## config.mk

```make
export PLATFORM = asap7
export DESIGN_NAME = mul_sequencer
export DESIGN_NICKNAME = d
export VERILOG_FILES = /design/src/rtl/mul_pkg.sv /design/src/rtl/booth_step.sv /design/src/rtl/mul_sequencer.sv
export SDC_FILE = /design/constraint.sdc
export NUM_CORES = 1
export LEC_CHECK = 0
export ABC_AREA = 0
export BUFFER_PORTS_ARGS = -buffer_cell BUFx2_ASAP7_75t_R
export CORE_MARGIN = 0.75
export CORE_UTILIZATION = 56
export CORNER = TC
export DETAILED_ROUTE_END_ITERATION = 7
export PLACE_DENSITY_LB_ADDON = 0.1
export SLEW_MARGIN = 20
export SYNTH_ARGS = -nofsm -noshare
export SYNTH_HDL_FRONTEND = slang
export SYNTH_HIERARCHICAL = 1
export SYNTH_MINIMUM_KEEP_SIZE = 0
export SYNTH_SLANG_ARGS = --single-unit
export TNS_END_PERCENT = 50
```

## constraint.sdc

```tcl
# times in ps, capacitances in fF
create_clock -name clock -period 1000 [get_ports clock]
set_input_delay 150 -clock clock [delete_from_list [all_inputs] [get_ports clock]]
set_output_delay 150 -clock clock [all_outputs]
set_load 1 [all_outputs]
```

## src/rtl/mul_pkg.sv

```systemverilog
// rtl/mul_pkg.sv - shared types and constants for the sequential Booth multiplier
package mul_pkg;

    localparam int DEFAULT_WIDTH = 32;

    function automatic int cnt_width(input int w);
        return $clog2(w + 1);
    endfunction

    localparam int CNT_W = cnt_width(DEFAULT_WIDTH);

    typedef enum logic [1:0] {
        S_IDLE = 2'd0,
        S_STEP = 2'd1,
        S_DONE = 2'd2
    } state_e;

    typedef enum logic [1:0] {
        BOOTH_NOP = 2'b00,
        BOOTH_ADD = 2'b01,
        BOOTH_SUB = 2'b10
    } booth_op_e;

    // {P[0], q}: 01 means a run of ones just ended (add), 10 means one started (subtract)
    function automatic booth_op_e booth_decode(input logic [1:0] pair);
        case (pair)
            2'b01:   return BOOTH_ADD;
            2'b10:   return BOOTH_SUB;
            default: return BOOTH_NOP;
        endcase
    endfunction

endpackage

```

## src/rtl/booth_step.sv

```systemverilog
// rtl/booth_step.sv - one radix-2 Booth step: add/sub into the high half, then arithmetic shift
module booth_step
    import mul_pkg::*;
#(
    parameter int WIDTH = DEFAULT_WIDTH
) (
    input  logic [2*WIDTH-1:0] p_in,
    input  logic               q_in,
    input  logic [WIDTH-1:0]   a_in,
    output logic [2*WIDTH-1:0] p_out,
    output logic               q_out
);

    booth_op_e      op;
    logic [WIDTH:0] hi_ext;
    logic [WIDTH:0] a_ext;
    logic [WIDTH:0] sum;

    // One extra bit keeps the sign right when A is the most-negative value
    always_comb begin
        hi_ext = {p_in[2*WIDTH-1], p_in[2*WIDTH-1:WIDTH]};
        a_ext  = {a_in[WIDTH-1], a_in};
        op     = booth_decode({p_in[0], q_in});
        sum    = hi_ext;
        case (op)
            BOOTH_ADD: sum = hi_ext + a_ext;
            BOOTH_SUB: sum = hi_ext - a_ext;
            default:   sum = hi_ext;
        endcase
    end

    assign p_out = {sum, p_in[WIDTH-1:1]};
    assign q_out = p_in[0];

endmodule

```

## src/rtl/mul_sequencer.sv

```systemverilog
// rtl/mul_sequencer.sv - multi-cycle signed multiplier controller; MUL_ZERO_BYPASS_EN skips steps for zero operands
module mul_sequencer
    import mul_pkg::*;
#(
    parameter int WIDTH = DEFAULT_WIDTH
) (
    input  logic               clock,
    input  logic               clear_n,
    input  logic               start,
    input  logic [WIDTH-1:0]   multiplicand,
    input  logic [WIDTH-1:0]   multiplier,
    output logic               ready,
    output logic               busy,
    output logic               done,
    output logic [2*WIDTH-1:0] product
);

    localparam int CW = cnt_width(WIDTH);

    state_e             state_q, state_d;
    logic [WIDTH-1:0]   a_q, a_d;
    logic [2*WIDTH-1:0] p_q, p_d;
    logic               q_q, q_d;
    logic [CW-1:0]      count_q, count_d;
    logic [2*WIDTH-1:0] prod_q, prod_d;
    logic [2*WIDTH-1:0] p_step;
    logic               q_step;

    booth_step #(.WIDTH(WIDTH)) u_booth_step (
        .p_in  (p_q),
        .q_in  (q_q),
        .a_in  (a_q),
        .p_out (p_step),
        .q_out (q_step)
    );

    always_comb begin
        state_d = state_q;
        a_d     = a_q;
        p_d     = p_q;
        q_d     = q_q;
        count_d = count_q;
        prod_d  = prod_q;
        case (state_q)
            S_IDLE: begin
                if (start) begin
                    a_d     = multiplicand;
                    p_d     = {{WIDTH{1'b0}}, multiplier};
                    q_d     = 1'b0;
                    count_d = '0;
                    state_d = S_STEP;
`ifdef MUL_ZERO_BYPASS_EN
                    if (multiplicand == '0 || multiplier == '0) begin
                        prod_d  = '0;
                        state_d = S_DONE;
                    end
`endif
                end
            end
            S_STEP: begin
                p_d     = p_step;
                q_d     = q_step;
                count_d = count_q + CW'(1);
                if (count_q == CW'(WIDTH - 1)) begin
                    prod_d  = p_step;
                    state_d = S_DONE;
                end
            end
            S_DONE: state_d = S_IDLE;
            default: state_d = S_IDLE;
        endcase
    end

    always_ff @(posedge clock or negedge clear_n) begin
        if (!clear_n) begin
            state_q <= S_IDLE;
            a_q     <= '0;
            p_q     <= '0;
            q_q     <= 1'b0;
            count_q <= '0;
            prod_q  <= '0;
        end else begin
            state_q <= state_d;
            a_q     <= a_d;
            p_q     <= p_d;
            q_q     <= q_d;
            count_q <= count_d;
            prod_q  <= prod_d;
        end
    end

    assign ready   = (state_q == S_IDLE);
    assign busy    = (state_q == S_STEP) || (state_q == S_DONE);
    assign done    = (state_q == S_DONE);
    assign product = prod_q;

endmodule

```

==> Yosys cells after proc, flatten, opt, wreduce, memory -nomap -nowiden <==
Index checks and enable logic that the tools add are counted.
{ "totals": {"regBits": 169, "latch_bits": 0, "ram_bits": 0, "romBits": 0, "input_bits": 67, "output_inout_bits": 67, "memories": 0} }
{ "op_classes": {"add_sub_neg": 3, "multipliers": 0, "div_mod_pow": 0, "order_cmp": 0, "n_eq_ne": 9, "shift": 0, "n_mux": 11, "bitwise": 0, "reduce_logical": 7} }
{ "ops": {"columns": ["cell", "n"], "rows": [
  ["$pmux W64 S2", 1],
  ["$pmux W33 S2", 1],
  ["$mux W64", 1],
  ["$add A32 B32 Y33", 1],
  ["$sub A32 B32 Y33", 1],
  ["$pmux W6 S2", 1],
  ["$pmux W2 S2", 2],
  ["$reduce_and A2 Y1", 4],
  ["$add A6 B1 Y6 const B", 1],
  ["$eq A2 B1 Y1 const B", 3],
  ["$eq A2 B2 Y1 const B", 3],
  ["$eq A6 B5 Y1 const B", 1],
  ["$mux W6", 1],
  ["$mux W2", 2],
  ["$ne A2 B2 Y1 const B", 2],
  ["$logic_not A2 Y1", 1],
  ["$pmux W1 S2", 1],
  ["$reduce_bool A2 Y1", 1],
  ["$logic_or A1 B1 Y1", 1],
  ["$mux W1", 1]
]} }

==> Depth between registers and ports, before layout <==
Gate-level depths: netlist of run 1.
{ "depth": {"word_depth": 5, "depth_mapped": 16, "ltp_nobuf": 15} }

==> Cells and area by module <==
Netlist of run 1, hierarchy kept.
{ "modules_own_cells": {"columns": ["mod", "instances", "cells_each", "area_each_um2", "seq_area_each_um2"], "rows": [
  ["mul_sequencer", 1, 739, 109.146, 64.065],
  ["booth_step", 1, 730, 77.478, 0.000]
]} }

==> Worst setup path after synthesis of run 1 <==
OpenSTA, ideal clock, no wires.
{ "synth_timing": {"kind": "reg-to-reg", "start": "reg a_q[4]", "end": "reg p_q[63]", "setup_ps": 8.7, "t_arrival_ps": 553.2, "slack_ps": 438.2, "stages_incl_launch_ff": 16, "n_path_buf": 2, "period_less_slack_ps": 561.8, "cell_sequence": "DFFASRHQNx1 > INVx1 > BUFx4f > OR4x1 > OR4x1 > BUFx3 > AOI211x1 > XOR2x2 > XNOR2x2 > OR4x1 > OR2x2 > OR4x1 > OA21x2 > AND5x1 > OR5x1 > AO32x1"} }
{ "synth_via": {"elab_chain_len": 3, "word_cells_on_any_way": 4, "classes_between": "add/sub (2); mux (2)"} }
{ "synth_lines": {"columns": ["item", "line_no", "source"], "rows": [
  ["from (decl)", "mul_sequencer.sv:21", "logic [WIDTH-1:0] a_q, a_d;"],
  ["from (signal assigned)", "mul_sequencer.sv:77", "a_q <= '0;"],
  ["from (signal assigned)", "mul_sequencer.sv:84", "a_q <= a_d;"],
  ["$sub A32 B32 Y33 / $add A32 B32 Y33 (equally long branches)", "booth_step.sv:27, booth_step.sv:26", null],
  ["$pmux W33 S2 (*)", "booth_step.sv:25", "case (op)"],
  ["via p_step[63]", "mul_sequencer.sv:26", "logic [2*WIDTH-1:0] p_step;"],
  ["$pmux W64 S2 (*)", "mul_sequencer.sv:44", "case (state_q)"],
  ["to (signal assigned)", "mul_sequencer.sv:85", "p_q <= p_d;"],
  ["to (decl)", "mul_sequencer.sv:22", "logic [2*WIDTH-1:0] p_q, p_d;"]
]} }
Mark *: on every way through the listed nets, which the timed path passes. The rest lies on a longest branch.
A chain may end at the register's enable or synchronous reset.

==> Worst setup path after layout of run 1 <==
{ "layout_timing": {"start": "reg q_q", "end": "reg p_q[52]"} }
{ "layout_via": {"elab_chain_len": 5, "word_cells_on_any_way": 7, "classes_between": "eq/ne (4); mux (3)"} }
{ "layout_lines": {"columns": ["item", "line_no", "source"], "rows": [
  ["from (decl)", "mul_sequencer.sv:23", "logic q_q, q_d;"],
  ["from (signal assigned)", "mul_sequencer.sv:86", "q_q <= q_d;"],
  ["$eq A2 B2 Y1 / $eq A2 B1 Y1 (equally long branches)", "mul_pkg.sv:26", "case (pair)"],
  ["$pmux W2 S2 (*)", "mul_pkg.sv:26", null],
  ["$eq A2 B2 Y1 / $eq A2 B1 Y1 (equally long branches)", "booth_step.sv:25", null],
  ["$pmux W33 S2 (*)", "booth_step.sv:25", null],
  ["via p_step[52]", "mul_sequencer.sv:26", null],
  ["$pmux W64 S2 (*)", "mul_sequencer.sv:44", null]
]} }
Marks and branches as above.

==> results by group, run 1 <==
Floorplanning
  • Row count: between 60 and 70
  • Core ar.: between 300 and 400 sq um
  • Die Wd: a little under 20 um
  • Starting Density: 0.567
  • Die Y: slightly below 20 um
  • I/O pins: ~130
  • Die ar.: between 300 and 400 sq um

Place
  • DP HPWL: 2.73 mm
  • Place WS: 317 ps
  • Routability cong.: a little under 0.6
  • Buffers on Ports: between 100 and 150
  • Placed cell count: between 1500 and 2000

Setup path
  • Crit-path most repeated cell: INVx1
  • Crit path launch type: register
  • Slowest cell on crit path: NAND2x1
  • Worst reg-to-reg setup slack: roughly 300 ps
  • CP endpoint kind: register
  • Worst EP arrival: 762 ps
  • Worst R2R Start: q_q
  • Worst EP required: 1066 ps
  • Worst path max stage delay: 85 ps
  • Crit Path Class: reg2reg
  • RR Endpoint: p_q[52]
  • R2r worst-path depth: 15
  • Crit path max fanout: 32
  • CP cell instances: INVx1 -> BUFx3 -> INVx1 -> NAND2x1 -> BUFx3 -> AOI211x1 -> OR2x2 -> XNOR2x2 -> INVx1 -> OR4x1 -> OR4x1 -> AND5x1 -> AO211x2 -> XNOR2x2 -> AO32x1

STA
  • Fin worst setup slack: a little over 300 ps
  • Slew Limit Fails: 0
  • Fmax: ~1400 MHz
  • Final setup viols: 0
  • Slew margin rel.: 0.247
  • Setup TNS: 0 ps
  • Clk_skew: roughly 9.6 ps
  • RSZ-0062 raised after global routing: no
  • Worst-Margin Slew: approximately 240 ps
  • Crit path time final: 695 ps
  • Period utilisation layout: 0.695
  • Final hold viol count: 0

Routing
  • DRT Pass-1 Iters: 4
  • Vias: around 14000
  • DR iter-0 viols: ~430
  • Routed Antenna Nets: 0
  • DR DRC count: 0
  • Routed wire length: 3.80 mm
  • DR WL/cell: 2.07 um
  • DR vias/cell: ~7.5

Hold path
  • Hold path depth: 2
  • Hold Startpoint: p_q[13]
  • Worst Hold Path EP: product[12]
  • Worst min path class: reg2reg

Yosys
  • Most frequent cell after synthesis: INVx1
  • Sequential share of the synthesized area: 0.343
  • Post-synth ARST share: 1.00
  • Post-Syn Area: between 150 and 200 sq um
  • FF+latch count, synth: ~170
  • Yosys top cell area share: 0.343
  • Ys flop type: DFFASRHQNx1
  • Synth Instances: between 1000 and 1500
  • Post-synth top area cell: DFFASRHQNx1
  • Post-synthesis cell type count: 43
  • Syn avg cell area: approximately 0.13 sq um
  • Synth warn: 33
  • Post-synth top cells: 219 x INVx1, 181 x AO21x1, 169 x DFFASRHQNx1
  • Synth top area cells: DFFASRHQNx1 34%, AO21x1 8.5%, XNOR2x2 5.4%

Clock network
  • Worst-skew pair later-pin latency: between 90 and 100 ps
  • Clock Tree Root: BUFx4
  • TritonCTS Buffers: 17
  • CTS tree: built
  • H-tree depth: 4
  • CTS resizes: 0
  • Clk buf depth: 2
  • Post-CTS Setup Bufs: 0
  • CTS Sinks: around 170
  • Clock-pin slew on the worst setup and hold paths: 20 ps
  • CTS hold repair buffers: 0

Status
  • Status: finished clean

Final layout
  • Layout area overhead: 10.6%
  • Footprint of the multi-input gates: 104 sq um
  • Nets@finish: 1755
  • FILL cells: 1853
  • ANT cells: 0
  • Reg area: between 60 and 70 sq um
  • Fraction of layout cells with a size suffix above 1: 0.308
  • Finished Layout Cells: roughly 1800

Global route
  • GRT Residual Overflow: 0
  • Vias in the first global route: 12100
  • First-pass GRT wire length: 6.01 mm
  • Gr usage total: 0.117
  • Largest net degree at the start of global routing: 108

Run
  • Max-cap violations: 0
[area by class of cell]
| cell class | count | area share |
|---|---|---|
| multi-input combinational | 965 | 0.502 |
| tap | 134 | 0.0189 |
| inverter | 220 | 0.0468 |
| tie | 169 | 0.0358 |
| clock buffer | 17 | 0.0163 |
| clock inverter | 15 | 0.0135 |
| sequential | 169 | 0.310 |
| timing repair buffer | 145 | 0.0559 |
[cells in the final DEF, fill, tap and decap left out, types with 4 or more instances in the layout]
cell type and count:
OA31x2 6, AND4x1 19, OR3x1 38, NOR3x1 8, XNOR2x2 63, OA21x2 37, MAJx2 20, NOR2x1 72
AO21x1 181, OA22x2 14, INVx6 4, AO221x1 9, AND2x2 111, AOI211x1 11, OAI21x1 20, BUFx2 132
OAI22x1 4, NAND2x1 43, BUFx3 8, OR2x2 33, OA211x2 28, AO22x1 34, AOI21x1 13, AO31x2 4
OR4x1 38, BUFx10 16, TIEHIx1 169, AO32x1 44, AND3x1 67, XOR2x2 23, INVx1 218, OR5x1 5
AND5x1 6, DFFASRHQNx1 169
[per-layer routing]
layer / routed length [um] / part of all wire / vias to the layer above / track usage
M1: - / - / 5260 / -
M2: 1580 / 0.41 / 7609 / 0.303
M3: 1780 / 0.47 / 825 / 0.226
M4: 380 / 0.10 / 71 / 0.0279
M5: 61 / 0.016 / 0 / 0.0200
M6: 0 / 0 / 0 / 0
M7: 0 / 0 / - / 0
[kinds of logic (layout without fill, tap and decap cells)]
kind of cell             Yosys count  in the layout  share of synthesized area
other                              1            169                   0.000234
flip-flops                       169            169                      0.343
XOR/XNOR                          88             88                     0.0758
AND/OR/NAND/NOR                  444            444                      0.219
adder cells (fa/ha/maj)           21             21                     0.0152
buffers and inverters            334            397                      0.101
AO/OA/AOI/OAI                    412            412                      0.246
[worst max-delay path by stage]
stage | start | to | slack [ps] | cells past startpoint
floorplan | a_q[4] | p_q[63] | 438 | 15
global placement | q_q | p_q[52] | 325 | 15
detailed placement | q_q | p_q[52] | 317 | 15
CTS | q_q | p_q[52] | 314 | 15
global route | p_q[0] | p_q[63] | 284 | 13
finish | q_q | p_q[52] | 305 | 15
[state kept, by name (all words and copies together) (netlist names)]
signal / cells
count_q: 6
state_q: 2
p_q: 64
product: 64
a_q: 32
q_q: 1
[per-stage QoR]
stage	hold slack (ps)	utilization	cell area (sq um)
floorplan	66.5	-	194
global placement	70.8	0.606	199
detailed placement	70.9	0.606	199
CTS	67.0	0.624	205
global route	69.9	0.627	206
finish	66.9	0.627	206
[worst max-delay path: cells and delay by family (launching register included)]
family | cells | cell delay (ps)
XOR/XNOR | 2 | 64
buffers and inverters | 5 | 193
AO/OA/AOI/OAI | 3 | 77
flip-flops | 1 | 57
AND/OR/NAND/NOR | 5 | 268
Power of run 1 is not shown: default switching activity piles up to over one toggle a cycle in this logic, so the estimate is an artifact.
==> inputs of run 2 (changes only) <==
==> constraint.sdc (replaced) <==
# times in ps, capacitances in fF
create_clock -name clock -period 660 [get_ports clock]
set_input_delay 99 -clock clock [delete_from_list [all_inputs] [get_ports clock]]
set_output_delay 99 -clock clock [all_outputs]
set_load 1 [all_outputs]
==> run 2 against run 1 <==
Compared with the run above: final area down 0.28%; core utilization is 0.18 points lower; via count is 0.78% lower; die area did not move; setup slack lost 270 ps; critical path type unchanged; cell count grew 0.33%; global-route usage is essentially flat; non-clock buffer count up 6; clock-buffer cell count up 2.
==> results by group, run 2 (same netlist as run 1, synthesis figures left out) <==
Status
  • Status: finished clean

Routing
  • DR vias/cell: approximately 7.4
  • DR WL/cell: slightly above 2 um
  • Uppermost layer routed: M5
  • DR iter-0 viols: 459
  • Routed length on M3: ~1.8 mm
  • DR DRC count: 0
  • Routed Antenna Nets: 0
  • DRT Pass-1 Iters: 4
  • Vias: 13700
  • M2 wire length: roughly 1.6 mm
  • M4 WL post-DR: 364 um
  • Routed wire length: about 3.8 mm

STA
  • Fin Hold WS: around 15 ps
  • Final setup viols: 0
  • Slew Limit Fails: 0
  • Period utilisation layout: 0.951
  • Final hold viol count: 0
  • RSZ-0062 raised after global routing: no
  • Fmax: about 1600 MHz
  • Worst-Margin Slew: ~240 ps
  • Clk_skew: just over 6 ps
  • Setup TNS: 0 ps
  • Slew margin rel.: 0.257
  • Crit path time final: 628 ps

Floorplanning
  • Die Y: between 15 and 20 um
  • I/O pins: between 100 and 150
  • Core ar.: roughly 330 sq um
  • Die ar.: roughly 390 sq um
  • Die Wd: 19.8 um
  • Row count: 67
  • Starting Density: 0.567

Clock network
  • CTS resizes: 0
  • Clock-pin slew on the worst setup and hold paths: 19 ps
  • CTS hold repair buffers: 0
  • CTS Sinks: 169
  • H-tree depth: 4
  • Clk buf depth: 2
  • Post-CTS Setup Bufs: 0
  • Clock Tree Root: BUFx4
  • TritonCTS Buffers: 17
  • Worst-skew pair later-pin latency: ~87 ps
  • CTS tree: built

Global route
  • First-pass GRT wire length: between 5 and 6 mm
  • GRT Residual Overflow: 0
  • Largest net degree at the start of global routing: 72
  • Gr usage total: 0.117
  • Vias in the first global route: approximately 12000

Setup path
  • Slowest cell on crit path: OR4x1
  • R2r worst-path depth: 13
  • Worst path max stage delay: 78 ps
  • Worst EP required: about 740 ps
  • Worst EP arrival: a little over 700 ps
  • Crit-path most repeated cell: OR4x1
  • Crit Path Class: reg2reg
  • CP endpoint kind: register
  • Critical Path Stages: 13
  • Worst path bufs/invs: 1
  • Crit path max fanout: 12
  • Cell family with the largest share of critical-path delay: simple AND/OR/NAND/NOR gates
  • Crit path launch type: register
  • CP cell instances: INVx1 -> OR4x1 -> OR4x1 -> AOI211x1 -> XNOR2x2 -> XNOR2x2 -> AND4x1 -> NAND2x1 -> OR4x1 -> OA21x2 -> AND5x1 -> OR5x1 -> AO32x1

Final layout
  • Nets@finish: between 1500 and 2000
  • Layout area overhead: 10.3%
  • Commonest non-fill, non-tap cell in the layout: INVx1
  • Design area: roughly 210 sq um
  • Finished Core Util: 0.625
  • ANT cells: 0
  • Fraction of layout cells with a size suffix above 1: 0.311
  • Most frequent cells in the layout: 218 x INVx1, 181 x AO21x1, 169 x DFFASRHQNx1, 169 x TIEHIx1, 133 x BUFx2

Place
  • Buffers on Ports: ~130
  • Placed Area: ~200 sq um
  • Routability cong.: ~0.56
  • DP HPWL: 2.76 mm

Hold path
  • Worst min path class: in2async

Run
  • Max-cap violations: 0
==> run 2: changes by cell type in the layout (fill, tap and decap cells not counted), sizes merged <==
cell,previous run,this run
CKINVDC,5,3
BUF,162,170
==> run 2: final timing paths <==
kind | start | endpoint | slack (ps)
setup / recovery | a_q[12] | p_q[63] | 32
hold / removal | clear_n | p_q[61] | 15
max in group asynchronous | clear_n | count_q[1] | 489
setup reg to reg | a_q[12] | p_q[63] | 32
hold reg to reg | p_q[5] | product[4] | 67
min in group clock | multiplicand[19] | a_q[19] | 30
==> run 2: area by class of cell <==
type,count,area [sq um]
clock buffer,19,3.65
clock inverter,13,1.98
fill,1883,123
inverter,220,9.65
multi-input combinational,965,104
sequential,169,64.1
tap,134,3.91
tie,169,7.39
timing repair buffer,151,11.5
==> run 2: stage by stage <==
| step | instances | worst slack, ps |
|---|---|---|
| after global placement | 1808 | 49.6 |
| final | 1840 | 32.4 |
| after floorplan | 1637 | 98.2 |
| after CTS | 1840 | 32.7 |
| after detailed placement | 1808 | 40.8 |
| after global routing | 1840 | 15.6 |
==> run 2: metal layers <==
metal / up-vias / global-route usage
M7: - / 0
M4: 63 / 0.0228
M2: 7531 / 0.300
M1: 5271 / -
M6: 0 / 0
M3: 793 / 0.231
M5: 0 / 0.0215
Power of run 2 is left out for the same reason.
==> inputs of run 3 (changes only) <==
--- a/config.mk
+++ b/config.mk
@@ -11,6 +11,7 @@
 export CORE_UTILIZATION = 56
 export CORNER = TC
 export DETAILED_ROUTE_END_ITERATION = 7
+export MAX_ROUTING_LAYER = M5
 export PLACE_DENSITY_LB_ADDON = 0.1
 export SLEW_MARGIN = 20
 export SYNTH_ARGS = -nofsm -noshare
==> constraint.sdc (replaced) <==
# times in ps, capacitances in fF
create_clock -name clock -period 800 [get_ports clock]
set_input_delay 120 -clock clock [delete_from_list [all_inputs] [get_ports clock]]
set_output_delay 120 -clock clock [all_outputs]
set_load 1 [all_outputs]
==> run 3 against run 2 <==
Compared with the run above: final area up 0.27%; worst hold slack better by 27 ps; setup slack better by 81 ps; critical path depth up 1; maximum frequency down 8.6%; via count up 0.90%; routed wire length up 1.8%; clock skew up 0.90 ps.
==> results by group, run 3 (same netlist as run 1, synthesis figures left out) <==
Status
  • Status: finished clean

Final layout
  • ANT cells: 0
  • Fraction of layout cells with a size suffix above 1: 0.310
  • FILL cells: ~1900
  • Nets@finish: 1760
  • Design area: about 210 sq um
  • Commonest non-fill, non-tap cell in the layout: INVx1
  • Finished Core Util: 0.627
  • Layout area overhead: 10.6%
  • Most frequent cells in the layout: 218 x INVx1, 181 x AO21x1, 169 x DFFASRHQNx1, 169 x TIEHIx1, 132 x BUFx2

Setup path
  • R2r worst-path depth: 14
  • Worst R2R Start: q_q
  • Slowest cell on crit path: NAND2x1
  • CP endpoint kind: register
  • Worst reg-to-reg setup slack: between 100 and 150 ps
  • Crit path launch type: register
  • Worst EP required: just under 900 ps
  • Crit path max fanout: 32
  • Worst EP arrival: ~770 ps
  • RR Endpoint: p_q[60]
  • Worst path max stage delay: around 84 ps
  • Cell family with the largest share of critical-path delay: simple AND/OR/NAND/NOR gates
  • Crit Path Class: reg2reg
  • CP cell instances: INVx1 -> BUFx3 -> INVx1 -> NAND2x1 -> BUFx3 -> OAI21x1 -> XOR2x2 -> XNOR2x2 -> OR4x1 -> OR4x1 -> AND3x1 -> OR3x1 -> OA211x2 -> AO32x1
  • Worst path bufs/invs: 4

STA
  • Setup TNS: 0 ps
  • Slew Limit Fails: 0
  • Clk_skew: between 6 and 7 ps
  • Worst-Margin Slew: 223 ps
  • Fin Hold WS: around 42 ps
  • Final setup viols: 0
  • Fmax: ~1500 MHz
  • RSZ-0062 raised after global routing: no
  • Crit path time final: roughly 700 ps
  • Final hold viol count: 0
  • Period utilisation layout: 0.858
  • Slew margin rel.: 0.304

Routing
  • Vias: roughly 14000
  • Routed Antenna Nets: 0
  • DR vias/cell: ~7.5
  • Routed wire length: between 3 and 4 mm
  • DR iter-0 viols: about 420
  • DRT Pass-1 Iters: 4
  • DR WL/cell: 2.09 um
  • DR DRC count: 0

Clock network
  • Clk buf depth: 2
  • Clock Tree Root: BUFx4
  • Post-CTS Setup Bufs: 0
  • Worst-skew pair later-pin latency: slightly below 90 ps
  • CTS hold repair buffers: 0
  • CTS Sinks: between 150 and 200
  • Clock-pin slew on the worst setup and hold paths: ~18 ps
  • TritonCTS Buffers: 17
  • H-tree depth: 4
  • CTS tree: built
  • CTS resizes: 0

Floorplanning
  • Core ar.: roughly 330 sq um
  • Die Wd: slightly below 20 um
  • I/O pins: ~130
  • Row count: 67
  • Starting Density: 0.567
  • Die Y: ~20 um
  • Die ar.: a little under 400 sq um

Place
  • Buffers on Ports: between 100 and 150
  • Routability cong.: 0.654
  • Placed Area: between 150 and 200 sq um
  • DP HPWL: 2.76 mm

Run
  • Max-cap violations: 0

Hold path
  • Worst min path class: in2async

Global route
  • Gr usage total: 0.155
  • Vias in the first global route: roughly 12000
  • GRT Residual Overflow: 0
  • First-pass GRT wire length: 6.06 mm
  • Largest net degree at the start of global routing: 107
==> run 3: how the worst max path moves through the flow <==
stage | start | endpoint | slack, ps | cells after the start
CTS | q_q | p_q[60] | 124 | 14
global route | q_q | p_q[60] | 93 | 14
global placement | q_q | p_q[52] | 135 | 14
finish | q_q | p_q[60] | 113 | 14
detailed placement | q_q | p_q[60] | 127 | 14
floorplan | a_q[4] | p_q[63] | 238 | 15
==> run 3: per-stage QoR <==
stage / worst slack (ps) / instances
after floorplan: 238 / 1637
after global placement: 135 / 1803
after detailed placement: 127 / 1803
after CTS: 124 / 1835
after global routing: 93.5 / 1839
final: 113 / 1839
==> run 3: layer usage <==
metal / GRT usage / vias to the layer above / wire length (um)
M4: 0.0213 / 69 / 375
M1: - / 5270 / -
M6: - / 0 / 0
M5: 0.0226 / 0 / 66
M2: 0.314 / 7645 / 1610
M3: 0.226 / 797 / 1790
M7: - / - / 0
==> run 3: area by class of cell <==
class                   instances  area, sq um  share of cell area
flip-flops and latches        169         64.1               0.310
repair buffers                150         12.2              0.0589
inverters                     220         9.65              0.0468
tie cells                     169         7.39              0.0358
clock buffers                  19         3.75              0.0182
well taps                     134         3.91              0.0189
multi-input cells             965          104               0.503
clock inverters                13         1.76             0.00855
==> run 3: worst register-to-register path, delay by kind of cell (launching register included) <==
family                    cells  stage delay (ps)
and+or+nand+nor               5              248
AOI/OAI and AO/OA             3               97
xor gates and xnor gates      2               89
buffers and inverters         4              188
DFF                           1               56
Power of run 3 is left out for the same reason.
